<file path="config.mk">
export PLATFORM = ihp-sg13g2
export DESIGN_NAME = monster_fleet_move_flat
export DESIGN_NICKNAME = d
export VERILOG_FILES = /design/src/rtl/monster_fleet_move_if.sv /design/src/rtl/monster_fleet_move.sv /design/src/flat_wrapper.sv
export SDC_FILE = /design/constraint.sdc
export NUM_CORES = 1
export LEC_CHECK = 0
export BUFFER_PORTS_ARGS = -buffer_cell sg13g2_buf_2
export CORE_AREA = 17 17 427 430
export DETAILED_ROUTE_END_ITERATION = 6
export DIE_AREA = 0 0 444 447
export PLACE_DENSITY = 0.61
export SLEW_MARGIN = 40
export SYNTH_ARGS = -nofsm -noshare
export SYNTH_HDL_FRONTEND = slang
export SYNTH_SLANG_ARGS = --single-unit
</file>
<file path="constraint.sdc">
create_clock -name clk -period 2.52 [get_ports clk]
set_input_delay 0.252 -clock clk [delete_from_list [all_inputs] [get_ports clk]]
set_output_delay 0.252 -clock clk [all_outputs]
set_load 0.01 [all_outputs]
</file>
<file path="src/rtl/monster_fleet_move_if.sv">
// Control/status bundle for monster_fleet_move: spawn/kill/frame strobes in, per-channel
// activity, packed positions and bounce pulses out. Plain wires; no handshake or backpressure.
interface monster_fleet_move_if #(
    parameter int NUM_MONSTERS = 4,
    parameter int COORD_W      = 11,
    parameter int SPEED_W      = 10
);
    localparam int ID_W = (NUM_MONSTERS > 1) ? $clog2(NUM_MONSTERS) : 1;

    logic                            startOfFrame;
    logic                            freeze;
    logic                            spawn;
    logic [ID_W-1:0]                 spawn_id;
    logic [COORD_W-1:0]              spawn_x;
    logic [COORD_W-1:0]              spawn_y;
    logic [SPEED_W-1:0]              spawn_xspeed;
    logic [SPEED_W-1:0]              spawn_yspeed;
    logic [NUM_MONSTERS-1:0]         kill;
    logic [NUM_MONSTERS-1:0]         active;
    logic [NUM_MONSTERS*COORD_W-1:0] topLeftX;
    logic [NUM_MONSTERS*COORD_W-1:0] topLeftY;
    logic [NUM_MONSTERS-1:0]         bounce;

    modport master (
        output startOfFrame, freeze, spawn, spawn_id, spawn_x, spawn_y,
               spawn_xspeed, spawn_yspeed, kill,
        input  active, topLeftX, topLeftY, bounce
    );

    modport slave (
        input  startOfFrame, freeze, spawn, spawn_id, spawn_x, spawn_y,
               spawn_xspeed, spawn_yspeed, kill,
        output active, topLeftX, topLeftY, bounce
    );
endinterface

</file>
<file path="src/rtl/monster_fleet_move.sv">
// Per-channel fixed-point monster trajectories reflecting off a clamped bounding box.
// Position/bounce visible 1 clk after the frame strobe or spawn; no backpressure (strobes always taken).
module monster_fleet_move #(
    parameter int NUM_MONSTERS = 4,
    parameter int COORD_W      = 11,
    parameter int FRAC_BITS    = 6,
    parameter int SPEED_W      = 10,
    parameter int MIN_X        = 90,
    parameter int MAX_X        = 385,
    parameter int MIN_Y        = 90,
    parameter int MAX_Y        = 385
) (
    input  logic                 clk,
    input  logic                 resetN,
    monster_fleet_move_if.slave  bus
);
    localparam int ID_W = (NUM_MONSTERS > 1) ? $clog2(NUM_MONSTERS) : 1;
    localparam int PW   = COORD_W + FRAC_BITS + 2;

    typedef logic signed [PW-1:0] fp_t;
    typedef enum logic {IDLE, ACTIVE} state_t;
    typedef struct packed {
        logic signed [PW-1:0] pos;
        logic signed [PW-1:0] spd;
        logic                 hit;
    } axis_t;

    localparam fp_t LO_X = fp_t'(MIN_X << FRAC_BITS);
    localparam fp_t HI_X = fp_t'(MAX_X << FRAC_BITS);
    localparam fp_t LO_Y = fp_t'(MIN_Y << FRAC_BITS);
    localparam fp_t HI_Y = fp_t'(MAX_Y << FRAC_BITS);

    // Reflection only when the step would cross the bound; an exact landing reflects next frame.
    function automatic axis_t step_axis(fp_t pos, fp_t spd, fp_t lo, fp_t hi);
        fp_t   nxt;
        axis_t r;
        nxt   = pos + spd;
        r.pos = nxt;
        r.spd = spd;
        r.hit = 1'b0;
        if (spd > fp_t'(0) && nxt > hi) begin
            r.pos = hi;
            r.spd = -spd;
            r.hit = 1'b1;
        end else if (spd < fp_t'(0) && nxt < lo) begin
            r.pos = lo;
            r.spd = -spd;
            r.hit = 1'b1;
        end
        return r;
    endfunction

    function automatic fp_t load_coord(logic [COORD_W-1:0] c, fp_t lo, fp_t hi);
        fp_t v;
        v = {{(PW-COORD_W){c[COORD_W-1]}}, c};
        v = v <<< FRAC_BITS;
        if (v < lo)      v = lo;
        else if (v > hi) v = hi;
        return v;
    endfunction

    function automatic fp_t sext_speed(logic [SPEED_W-1:0] s);
        return {{(PW-SPEED_W){s[SPEED_W-1]}}, s};
    endfunction

    for (genvar i = 0; i < NUM_MONSTERS; i++) begin : g_ch
        state_t state_q;
        fp_t    px_q, py_q, sx_q, sy_q;
        logic   bounce_q;
        axis_t  ax_d, ay_d;
        logic   spawn_hit;

        assign ax_d      = step_axis(px_q, sx_q, LO_X, HI_X);
        assign ay_d      = step_axis(py_q, sy_q, LO_Y, HI_Y);
        // Ids beyond the last channel match no channel and are dropped.
        assign spawn_hit = bus.spawn && (bus.spawn_id == ID_W'(i));

        always_ff @(posedge clk or negedge resetN) begin
            if (!resetN) begin
                state_q  <= IDLE;
                px_q     <= '0;
                py_q     <= '0;
                sx_q     <= '0;
                sy_q     <= '0;
                bounce_q <= 1'b0;
            end else begin
                bounce_q <= 1'b0;
                if (bus.kill[i]) begin
                    state_q <= IDLE;
                end else if (spawn_hit) begin
                    state_q <= ACTIVE;
                    px_q    <= load_coord(bus.spawn_x, LO_X, HI_X);
                    py_q    <= load_coord(bus.spawn_y, LO_Y, HI_Y);
                    sx_q    <= sext_speed(bus.spawn_xspeed);
                    sy_q    <= sext_speed(bus.spawn_yspeed);
                end else if (state_q == ACTIVE && bus.startOfFrame && !bus.freeze) begin
                    px_q     <= ax_d.pos;
                    py_q     <= ay_d.pos;
                    sx_q     <= ax_d.spd;
                    sy_q     <= ay_d.spd;
                    bounce_q <= ax_d.hit | ay_d.hit;
                end
            end
        end

        assign bus.active[i]                        = (state_q == ACTIVE);
        assign bus.bounce[i]                        = bounce_q;
        assign bus.topLeftX[i*COORD_W +: COORD_W]   = px_q[FRAC_BITS +: COORD_W];
        assign bus.topLeftY[i*COORD_W +: COORD_W]   = py_q[FRAC_BITS +: COORD_W];
    end
endmodule
</file>
<file path="src/flat_wrapper.sv">
// flat-port wrapper written by rule: the top's interface ports become plain ports
module monster_fleet_move_flat 
#(
    parameter int NUM_MONSTERS = 4,
    parameter int COORD_W      = 11,
    parameter int FRAC_BITS    = 6,
    parameter int SPEED_W      = 10,
    parameter int MIN_X        = 90,
    parameter int MAX_X        = 385,
    parameter int MIN_Y        = 90,
    parameter int MAX_Y        = 385
)
  (clk, resetN, bus_startOfFrame, bus_freeze, bus_spawn, bus_spawn_id, bus_spawn_x, bus_spawn_y, bus_spawn_xspeed, bus_spawn_yspeed, bus_kill, bus_active, bus_topLeftX, bus_topLeftY, bus_bounce);
  monster_fleet_move_if #(.NUM_MONSTERS(NUM_MONSTERS), .COORD_W(COORD_W), .SPEED_W(SPEED_W)) bus_i ();
  input  logic clk;
  input  logic resetN;
  input wire logic [$bits(bus_i.startOfFrame)-1:0] bus_startOfFrame;
  input wire logic [$bits(bus_i.freeze)-1:0] bus_freeze;
  input wire logic [$bits(bus_i.spawn)-1:0] bus_spawn;
  input wire logic [$bits(bus_i.spawn_id)-1:0] bus_spawn_id;
  input wire logic [$bits(bus_i.spawn_x)-1:0] bus_spawn_x;
  input wire logic [$bits(bus_i.spawn_y)-1:0] bus_spawn_y;
  input wire logic [$bits(bus_i.spawn_xspeed)-1:0] bus_spawn_xspeed;
  input wire logic [$bits(bus_i.spawn_yspeed)-1:0] bus_spawn_yspeed;
  input wire logic [$bits(bus_i.kill)-1:0] bus_kill;
  output wire logic [$bits(bus_i.active)-1:0] bus_active;
  output wire logic [$bits(bus_i.topLeftX)-1:0] bus_topLeftX;
  output wire logic [$bits(bus_i.topLeftY)-1:0] bus_topLeftY;
  output wire logic [$bits(bus_i.bounce)-1:0] bus_bounce;
  assign bus_i.startOfFrame = bus_startOfFrame;
  assign bus_i.freeze = bus_freeze;
  assign bus_i.spawn = bus_spawn;
  assign bus_i.spawn_id = bus_spawn_id;
  assign bus_i.spawn_x = bus_spawn_x;
  assign bus_i.spawn_y = bus_spawn_y;
  assign bus_i.spawn_xspeed = bus_spawn_xspeed;
  assign bus_i.spawn_yspeed = bus_spawn_yspeed;
  assign bus_i.kill = bus_kill;
  assign bus_active = bus_i.active;
  assign bus_topLeftX = bus_i.topLeftX;
  assign bus_topLeftY = bus_i.topLeftY;
  assign bus_bounce = bus_i.bounce;
  monster_fleet_move #(.NUM_MONSTERS(NUM_MONSTERS), .COORD_W(COORD_W), .FRAC_BITS(FRAC_BITS), .SPEED_W(SPEED_W), .MIN_X(MIN_X), .MAX_X(MAX_X), .MIN_Y(MIN_Y), .MAX_Y(MAX_Y)) u_core (.clk(clk), .resetN(resetN), .bus(bus_i));
endmodule
</file>
==> results.sh, run 1 <==
export IMPL_syn_area_per_cell_um2=12.2
export IMPL_layout_common_cells="808 x buf_1, 519 x o21ai_1, 375 x nand2_1"
export IMPL_yosysWarnings=1
export IMPL_wl_per_cell_um=29.7
export IMPL_diodes=0
export IMPL_post_place_ws_ns=-0.131
export IMPL_synthXorXnorAreaFrac_pct=6.60
export IMPL_final_common_cell="buf_1"
export IMPL_p_clk_share_pct=10.8
export IMPL_ctsLongestPathBuffers=3
export IMPL_grt_pass1_vias=31900
export IMPL_critPathKind="flop to flop"
export IMPL_seq_area_mm2=0.0154
export IMPL_fp_row_count=108
export IMPL_num_vias=34400
export IMPL_gp_congestion=0.509
export IMPL_synth_area_leaders="dfrbpq_1 26%, o21ai_1 8.1%, buf_1 6.6%"
export IMPL_grt_ovfl_total=0
export IMPL_final_nets=5226
export IMPL_cts_root_buf="buf_16"
export IMPL_layout_setup_ws_ns=-0.00303
export IMPL_p_sw_w=0.0182
export IMPL_die_y_um=447
export IMPL_synth_compound_area_share_pct=22.4
export IMPL_max_vdd_ir_drop_uv=19300
export IMPL_clock_sinks=312
export IMPL_slowest_stage="or4_1"
export IMPL_h_tree_depth=3
export IMPL_synth_seq_area_share_pct=26.2
export IMPL_drtAntennaViolNets=0
export IMPL_crit_path_max_incr_delay_ns=0.23
export IMPL_power_internal_w=0.0237
export IMPL_synth_comb_area_leader="simple AND/OR/NAND/NOR gates"
export IMPL_die_w_um=444
export IMPL_syn_nets=4833
export IMPL_synthMuxAreaShare_pct=1.18
export IMPL_crit_chain="buf_8 -> or4_1 -> nor4_2 -> nand2_2 -> or4_1 -> or4_1 -> or2_1 -> nor4_2 -> nor2_1 -> nand3_1 -> buf_2 -> o21ai_1 -> buf_2 -> or2_2 -> buf_1 -> nor4_2 -> a21o_1"
export IMPL_crit_arrival_ns=2.69
export IMPL_dpl_instance_area_mm2=0.0586
export IMPL_drt_iter0_drc=2491
export IMPL_violations="negative setup slack"
export IMPL_portBuffers=148
export IMPL_grt_usage_pct=9.37
export IMPL_netlist_area_mm2=0.0583
export IMPL_core_mm2=0.167
export IMPL_crit_required_ns=2.69
export IMPL_synthCells=4780
export IMPL_grt_pass1_wl_mm=223
export IMPL_drv_fanout=0
export IMPL_fin_crit_ns=2.52
export IMPL_leakage_nw=6710
export IMPL_yosys_register_bits=312
export IMPL_fin_crit_sh_pct=100
export IMPL_min_path_type="input pin to flop"
export IMPL_critPathBufInv=4
export IMPL_critPathTopFamily="simple AND/OR/NAND/NOR gates"
export IMPL_post_dp_hpwl_mm=120
export IMPL_rsz0062_at_grt="true"
export IMPL_multi_input_area_mm2=0.0356
export IMPL_tightest_slew_ns=0.716
export IMPL_grt_max_degree=9
export IMPL_finish_utilization_pct=38.4
export IMPL_power_share_combinational_pct=61.9
export IMPL_vias_per_cell=6.66
export IMPL_synth_area_leader_cell="dfrbpq_1"
export IMPL_netlist_area_leader_share_pct=26.2
export IMPL_finish_instance_area_mm2=0.0642
export IMPL_cap_violations=0
export IMPL_syn_to_final_growth_pct=10.1
export IMPL_synth_simple_gate_area_share_pct=29.1
export IMPL_swShare_pct=43.3
export IMPL_grt_antenna_before_repair=5
export IMPL_fin_tns_setup_ns=-0.00303
export IMPL_synth_cell_type_count=36
export IMPL_hold_viol=0
export IMPL_crit_path_start_kind="flop"
export IMPL_pwr_share_seq_pct=27.4
export IMPL_finalClockSkew_ns=0.00866
export IMPL_clkTransAtPathRegs_ns=0.03
export IMPL_endpoint_kind="flop"
export IMPL_dr_pass1_iters=7
export IMPL_pwr_density_cell_mw_per_mm2=652
export IMPL_fmax_mhz=396
export IMPL_drc=0
export IMPL_maxSlewViolCount=0
export IMPL_cp_max_fo=7
export IMPL_drive_gt1_share_pct=12.8
export IMPL_setup_viol=1
export IMPL_cts_made_buffers=48
export IMPL_wirelength_mm=153
export IMPL_ios=149
export IMPL_cts_hold_buf=0
export IMPL_fillCellCount=10900
export IMPL_initial_core_util_pct=34.9
export IMPL_fp_dieArea_mm2=0.198
export IMPL_insertion_delay_ns=0.29
export IMPL_cts_tree="built"
export IMPL_outcome="finished with violations"
export IMPL_tap_cells=0
export IMPL_slew_headroom_pct=71.4
export IMPL_hold_slack_ns=0.109
## final cells by class
class,instances,area share (%)
Sequential cell,312,24.0
Multi-Input combinational cell,3467,55.5
Clock buffer,49,3.46
Timing Repair Buffer,1160,15.6
Inverter,184,1.57
## worst paths after layout
| path | start | endpoint | slack [ns] | depth (start not counted) |
|---|---|---|---|---|
| max | u_core.g_ch[2].sy_q[1] | u_core.g_ch[2].py_q[5] | -0.003 | 17 |
| min | bus_kill[0] | u_core.g_ch[0].state_q | 0.11 | 2 |
| max reg2reg | u_core.g_ch[2].sy_q[1] | u_core.g_ch[2].py_q[5] | -0.003 | 17 |
| min reg2reg | u_core.g_ch[3].px_q[0] | u_core.g_ch[3].px_q[0] | 0.30 | 1 |
| max in group asynchronous | resetN | u_core.g_ch[2].px_q[16] | 1.40 | 5 |
| min in group asynchronous | resetN | u_core.g_ch[3].px_q[13] | 0.42 | 2 |
## flip-flops by register name, summed over array words and instances (netlist names)
signal                count
u_core.g_ch.sy_q         76
u_core.g_ch.py_q         76
u_core.g_ch.sx_q         76
u_core.g_ch.bounce_q      4
u_core.g_ch.state_q       4
u_core.g_ch.px_q         76
## routing by layer
metal / global-route usage [%] / part of all wire, % / wire, um
Metal5: 0 / 0.093 / 142
Metal4: 0.449 / 6.1 / 9290
Metal3: 15.6 / 45 / 68600
Metal2: 22.0 / 49 / 75300
## cell families after synthesis
kind of cell / after synthesis
AO/OA/AOI/OAI: 1283
XOR/XNOR: 265
buffers and inverters: 1001
flip-flops: 312
multiplexers: 38
AND/OR/NAND/NOR: 1881
## per-stage QoR
| stage | total power, W | instances |
|---|---|---|
| 2_1_floorplan | 0.0293 | 4780 |
| 3_3_place_gp | 0.0339 | 4897 |
| 3_5_place_dp | 0.0341 | 4897 |
| 4_1_cts | 0.0389 | 4961 |
| 5_1_grt | 0.0448 | 5172 |
| 6_report | 0.0419 | 5172 |
## timing repair
item                                    4_1_cts  5_1_grt
setup buffers                                15      215
gates resized for setup                       9      332
endpoints found under the setup margin      117      270
pin swaps                                    11      254
## synthesized netlist by cell type
cell and instances:
nor2_2 7, nor2_1 363, dfrbpq_1 312, nor2b_1 47, nor3_2 6, a221oi_1 85
mux2_1 38, a22oi_1 148, nand3_1 193, xor2_1 103, nand2b_1 80, buf_1 532
nand2_2 7, o21ai_1 519, a21o_1 188, buf_8 24, buf_4 82, or3_1 39
nor4_1 91, nor3_1 171, buf_2 174, inv_1 184, or4_1 34, and2_1 138
or2_1 109, and2_2 1, buf_16 5, a21oi_1 340, nand3b_1 41, and4_1 20
nand2_1 390, nor4_2 10, xnor2_1 162, a21oi_2 3, nand4_1 86, and3_1 48
## power by group through the flow
stage / clock (W) / combinational (W) / sequential [W]
finish: 0.00451 / 0.0259 / 0.0115
global route: 0.00470 / 0.0283 / 0.0117
CTS: 0.00450 / 0.0230 / 0.0114
detailed placement: 0 / 0.0227 / 0.0114
global placement: 0 / 0.0225 / 0.0114
floorplan: 0 / 0.0194 / 0.00991
(Power assumes the default switching activity.)
==> inputs of run 2 (changes only) <==
- BUFFER_PORTS_ARGS: -buffer_cell sg13g2_buf_2 -> default
- CTS_CLUSTER_SIZE: default -> 4
- DONT_BUFFER_PORTS: default -> 1
- PLACE_DENSITY: 0.61 -> 0.59
==> results.sh, run 2 (synthesis results as in run 1) <==
export IMPL_layout_common_cells="789 x buf_1, 519 x o21ai_1, 369 x nand2_1"
export IMPL_tightest_slew_ns=0.632
export IMPL_drt_iter0_drc=2575
export IMPL_crit_chain="or2_1 -> o21ai_1 -> a221oi_1 -> buf_2 -> or3_1 -> a221oi_1 -> mux2_2 -> nand3_1 -> buf_1 -> o21ai_1 -> nor4_2 -> buf_2 -> buf_1 -> nor2_2 -> nand2b_2 -> buf_8 -> or3_1 -> nand3_1"
export IMPL_crit_required_ns=2.71
export IMPL_clkTransAtPathRegs_ns=0.02
export IMPL_cts_root_buf="buf_16"
export IMPL_worstRegToRegCells=18
export IMPL_layout_setup_ws_ns=-0.00695
export IMPL_crit_arrival_ns=2.72
export IMPL_initial_core_util_pct=34.9
export IMPL_wirelength_mm=157
export IMPL_setup_viol=1
export IMPL_cp_max_fo=6
export IMPL_die_w_um=444
export IMPL_cp_depth=18
export IMPL_drv_fanout=1
export IMPL_r2r_slack_ns=-0.007
export IMPL_rr_endpoint="u_core.g_ch[2].sx_q[17]"
export IMPL_clock_sinks=312
export IMPL_min_path_type="input pin to flop"
export IMPL_critPathTopFamily="simple AND/OR/NAND/NOR gates"
export IMPL_pwr_density_cell_mw_per_mm2=689
export IMPL_grt_pass1_wl_mm=223
export IMPL_h_tree_depth=4
export IMPL_gp_congestion=0.489
export IMPL_outcome="finished with violations"
export IMPL_slowest_stage="or3_1"
export IMPL_critPathBufInv=5
export IMPL_endpoint="u_core.g_ch[2].sx_q[17]"
export IMPL_crit_path_max_incr_delay_ns=0.22
export IMPL_critPathLaunch="u_core.g_ch[2].px_q[3]"
export IMPL_vias_per_cell=6.80
export IMPL_grt_max_degree=313
export IMPL_insertion_delay_ns=0.34
export IMPL_ctsLongestPathBuffers=3
export IMPL_fp_row_count=108
export IMPL_diodes=0
export IMPL_ios=149
export IMPL_hold_slack_ns=0.0543
export IMPL_portBuffers=0
export IMPL_leakage_nw=6690
export IMPL_grt_usage_pct=9.45
export IMPL_drive_gt1_share_pct=11.6
export IMPL_power_w=0.0449
export IMPL_cts_made_buffers=95
export IMPL_max_vdd_ir_drop_uv=14000
export IMPL_hold_viol=0
export IMPL_slew_headroom_pct=74.8
export IMPL_maxSlewViolCount=0
export IMPL_fillCellCount=10900
export IMPL_fin_crit_ns=2.53
export IMPL_drc=0
export IMPL_grt_pass1_vias=31500
export IMPL_grt_ovfl_total=0
export IMPL_dr_pass1_iters=5
export IMPL_drtAntennaViolNets=0
export IMPL_die_y_um=447
export IMPL_fin_crit_sh_pct=100
export IMPL_cts_tree="built"
export IMPL_num_vias=34600
export IMPL_finalClockSkew_ns=0.00983
export IMPL_final_nets=5134
export IMPL_rsz0062_at_grt="true"
export IMPL_final_common_cell="buf_1"
export IMPL_fmax_mhz=396
export IMPL_core_mm2=0.167
export IMPL_tap_cells=0
export IMPL_endpoint_kind="flop"
export IMPL_post_place_ws_ns=-0.0638
export IMPL_syn_to_final_growth_pct=12.0
export IMPL_critPathKind="flop to flop"
export IMPL_cap_violations=0
export IMPL_fp_dieArea_mm2=0.198
export IMPL_wl_per_cell_um=31.0
export IMPL_violations="max-fanout violations, negative setup slack"
export IMPL_r2r_start="u_core.g_ch[2].px_q[3]"
export IMPL_crit_path_start_kind="flop"
export IMPL_grt_antenna_before_repair=8
export IMPL_post_dp_hpwl_mm=115
run 2: metrics by stage:
stage / cell area [um2] / utilization, % / TNS, ns / cells
finish: 65300 / 39.1 / -0.00695 / 5081
detailed placement: 56900 / 34.1 / -1.61 / 4724
global placement: 56900 / 34.0 / -1.19 / 4723
global route: 65300 / 39.1 / -7.81 / 5081
CTS: 61600 / 36.9 / -0.00339 / 4847
floorplan: 58300 / - / 0 / 4780
run 2: routing by layer:
| layer | global-route usage [%] | up-vias | wire (um) |
|---|---|---|---|
| Metal1 | - | 17000 | - |
| Metal2 | 22.2 | 16200 | 77000 |
| Metal3 | 15.9 | 1281 | 71400 |
| Metal4 | 0.283 | 54 | 8470 |
| Metal5 | 0 | - | 381 |
run 2: worst reg2reg max path, stage delays in order, from the launching register on:
cell and delay [ns]:
dfrbpq_2 0.19, or2_1 0.15, o21ai_1 0.14, a221oi_1 0.10
buf_2 0.13, or3_1 0.22, a221oi_1 0.20, mux2_2 0.18
nand3_1 0.10, buf_1 0.10, o21ai_1 0.14, nor4_2 0.07
buf_2 0.11, buf_1 0.08, nor2_2 0.06, nand2b_2 0.11
buf_8 0.11, or3_1 0.13, nand3_1 0.05
run 2: worst min path at each step:
stage | cells after the start | endpoint | from | slack, ns
final | 2 | u_core.g_ch[2].sx_q[4] | bus_spawn_xspeed[4] | 0.05
after global routing | 2 | u_core.g_ch[3].sy_q[2] | bus_spawn_yspeed[2] | 0.003
after CTS | 1 | u_core.g_ch[1].sy_q[0] | bus_spawn_yspeed[0] | 0.001
after detailed placement | 1 | u_core.g_ch[2].px_q[18] | u_core.g_ch[2].px_q[18] | 0.31
after global placement | 1 | u_core.g_ch[2].px_q[18] | u_core.g_ch[2].px_q[18] | 0.31
after floorplan | 2 | u_core.g_ch[1].state_q | u_core.g_ch[1].state_q | 0.27
run 2: timing repair:
item                       in CTS  in global routing
gates resized for setup        16                370
hold endpoints to repair        8                  3
setup buffers                  20                191
hold buffers                    6                  3
setup endpoints to repair     100                278
cloned                          0                  0
pin swaps                      16                278
run 2: area by class of cell:
| type | count | area (um2) | area share (%) |
|---|---|---|---|
| Inverter | 184 | 1000 | 1.54 |
| Clock buffer | 97 | 4400 | 6.74 |
| Timing Repair Buffer | 1021 | 8880 | 13.6 |
| Multi-Input combinational cell | 3467 | 35600 | 54.5 |
| Sequential cell | 312 | 15400 | 23.6 |
run 2: power breakdown:
group / internal (W) / switching [W]
registers: 0.00967 / 0.00187
clock network: 0.00557 / 0.00224
logic: 0.0110 / 0.0146
total: 0.0263 / 0.0187
==> inputs of run 3 (changes only) <==
- CTS_BUF_LIST: default -> sg13g2_buf_8
==> results.sh, run 3 (synthesis results as in run 1) <==
export IMPL_grt_ovfl_total=0
export IMPL_worstRegToRegCells=16
export IMPL_crit_path_start_kind="flop"
export IMPL_drt_iter0_drc=2555
export IMPL_grt_antenna_before_repair=10
export IMPL_cap_violations=0
export IMPL_final_common_cell="buf_1"
export IMPL_ios=149
export IMPL_grt_pass1_wl_mm=223
export IMPL_cts_tree="built"
export IMPL_final_nets=5169
export IMPL_cp_max_fo=5
export IMPL_hold_viol=0
export IMPL_grt_max_degree=313
export IMPL_critPathKind="flop to flop"
export IMPL_h_tree_depth=4
export IMPL_setup_viol=5
export IMPL_rr_endpoint="u_core.g_ch[2].px_q[1]"
export IMPL_fp_dieArea_mm2=0.198
export IMPL_fin_tns_setup_ns=-0.0510
export IMPL_wl_per_cell_um=30.9
export IMPL_fillCellCount=11000
export IMPL_r2r_start="u_core.g_ch[2].px_q[3]"
export IMPL_wl_metal2_mm=77.5
export IMPL_min_path_type="input pin to flop"
export IMPL_rsz0062_at_grt="true"
export IMPL_dr_pass1_iters=5
export IMPL_die_w_um=444
export IMPL_initial_core_util_pct=34.9
export IMPL_maxSlewViolCount=0
export IMPL_endpoint="u_core.g_ch[2].px_q[1]"
export IMPL_violations="max-fanout violations, negative setup slack"
export IMPL_crit_arrival_ns=2.79
export IMPL_layout_setup_ws_ns=-0.0157
export IMPL_tap_cells=0
export IMPL_max_vdd_ir_drop_uv=11800
export IMPL_clock_sinks=312
export IMPL_insertion_delay_ns=0.38
export IMPL_cts_made_buffers=95
export IMPL_cts_root_buf="buf_8"
export IMPL_wl_metal3_mm=72.4
export IMPL_tightest_slew_ns=0.601
export IMPL_leakage_nw=6720
export IMPL_endpoint_kind="flop"
export IMPL_critPathLaunch="u_core.g_ch[2].px_q[3]"
export IMPL_gp_congestion=0.489
export IMPL_layout_common_cells="812 x buf_1, 519 x o21ai_1, 371 x nand2_1"
export IMPL_finalClockSkew_ns=0.0157
export IMPL_drtAntennaViolNets=0
export IMPL_fin_crit_sh_pct=101
export IMPL_fp_row_count=108
export IMPL_die_y_um=447
export IMPL_core_mm2=0.167
export IMPL_wirelength_mm=159
export IMPL_post_dp_hpwl_mm=115
export IMPL_grt_usage_pct=9.46
export IMPL_finalNonFillerCells=5139
export IMPL_fin_crit_ns=2.54
export IMPL_drv_fanout=1
export IMPL_num_vias=34700
export IMPL_clkTransAtPathRegs_ns=0.03
export IMPL_fmax_mhz=394
export IMPL_r2r_slack_ns=-0.02
export IMPL_crit_required_ns=2.77
export IMPL_ctsLongestPathBuffers=3
export IMPL_syn_to_final_growth_pct=9.33
export IMPL_drc=0
export IMPL_outcome="finished with violations"
export IMPL_grt_pass1_vias=31600
export IMPL_place_inst=4724
export IMPL_slew_headroom_pct=76.0
export IMPL_pwr_density_cell_mw_per_mm2=654
export IMPL_wl_metal4_mm=8.47
export IMPL_vias_per_cell=6.75
export IMPL_drive_gt1_share_pct=11.4
export IMPL_portBuffers=0
run 3: changes by cell type in the layout (fill, tap and decap cells not counted), sizes merged:
cell         change
dlygate4sd3     +26
antennanp       +23
buf              +9
run 3: repair_timing:
item,in CTS,in global routing
hold buffers,22,13
setup buffers,13,199
resized for setup,10,370
hold endpoints to repair,28,20
setup endpoints to repair,107,282
pin swaps,12,273
cloned,0,0
run 3: cell type report:
class	count	area, um2	area share, %
repair buffers	1056	9300	14.6
flip-flops and latches	312	15400	24.2
multi-input cells	3467	35600	55.9
diodes	23	125	0.196
inverters	184	1010	1.58
clock buffers	97	2290	3.59
run 3: per-layer routing:
metal	share of wire (%)	GRT usage, %	up-vias
Metal2	49	22.2	16200
Metal1	-	-	17200
Metal3	46	16.0	1306
Metal4	5.3	0.143	40
Metal5	0.16	0	-
run 3: report_power, final:
part	total (W)	internal (W)	switching (W)
registers	0.0115	0.00967	0.00187
clock network	0.00458	0.00281	0.00176
logic	0.0256	0.0110	0.0145
total	0.0417	0.0235	0.0182
run 3: worst min-delay path by stage:
stage,from,slack [ns],endpoint,cells past startpoint
floorplan,u_core.g_ch[1].state_q,0.27,u_core.g_ch[1].state_q,2
global placement,u_core.g_ch[2].px_q[18],0.31,u_core.g_ch[2].px_q[18],1
detailed placement,u_core.g_ch[2].px_q[18],0.31,u_core.g_ch[2].px_q[18],1
CTS,bus_spawn_yspeed[3],0.002,u_core.g_ch[2].sy_q[3],2
global route,bus_spawn_id[0],0.0005,u_core.g_ch[1].py_q[0],2
finish,bus_spawn_xspeed[5],0.03,u_core.g_ch[2].sx_q[5],2
run 3: critical path: stages, from the launching register on:
cell and delay, ns:
dfrbpq_2 0.19, or2_1 0.15, o21ai_1 0.13, a221oi_1 0.11
buf_2 0.13, or3_1 0.22, a221oi_1 0.20, mux2_2 0.24
nand3_1 0.06, buf_1 0.09, o21ai_1 0.10, nor4_2 0.23
buf_2 0.15, nand2_2 0.08, buf_4 0.13, or3_1 0.15
o21ai_1 0.04
run 3: stage by stage:
stage	instance area (um2)	total power (W)	utilization [%]	hold slack, ns	setup slack [ns]
2_1_floorplan	58300	0.0293	-	0.271	0.0836
3_3_place_gp	56900	0.0333	34.0	0.306	-0.0474
3_5_place_dp	56900	0.0336	34.1	0.312	-0.0638
4_1_cts	59700	0.0385	35.7	0.00156	0.000483
5_1_grt	63700	0.0445	38.1	0.000495	-0.126
6_report	63700	0.0417	38.1	0.0309	-0.0157
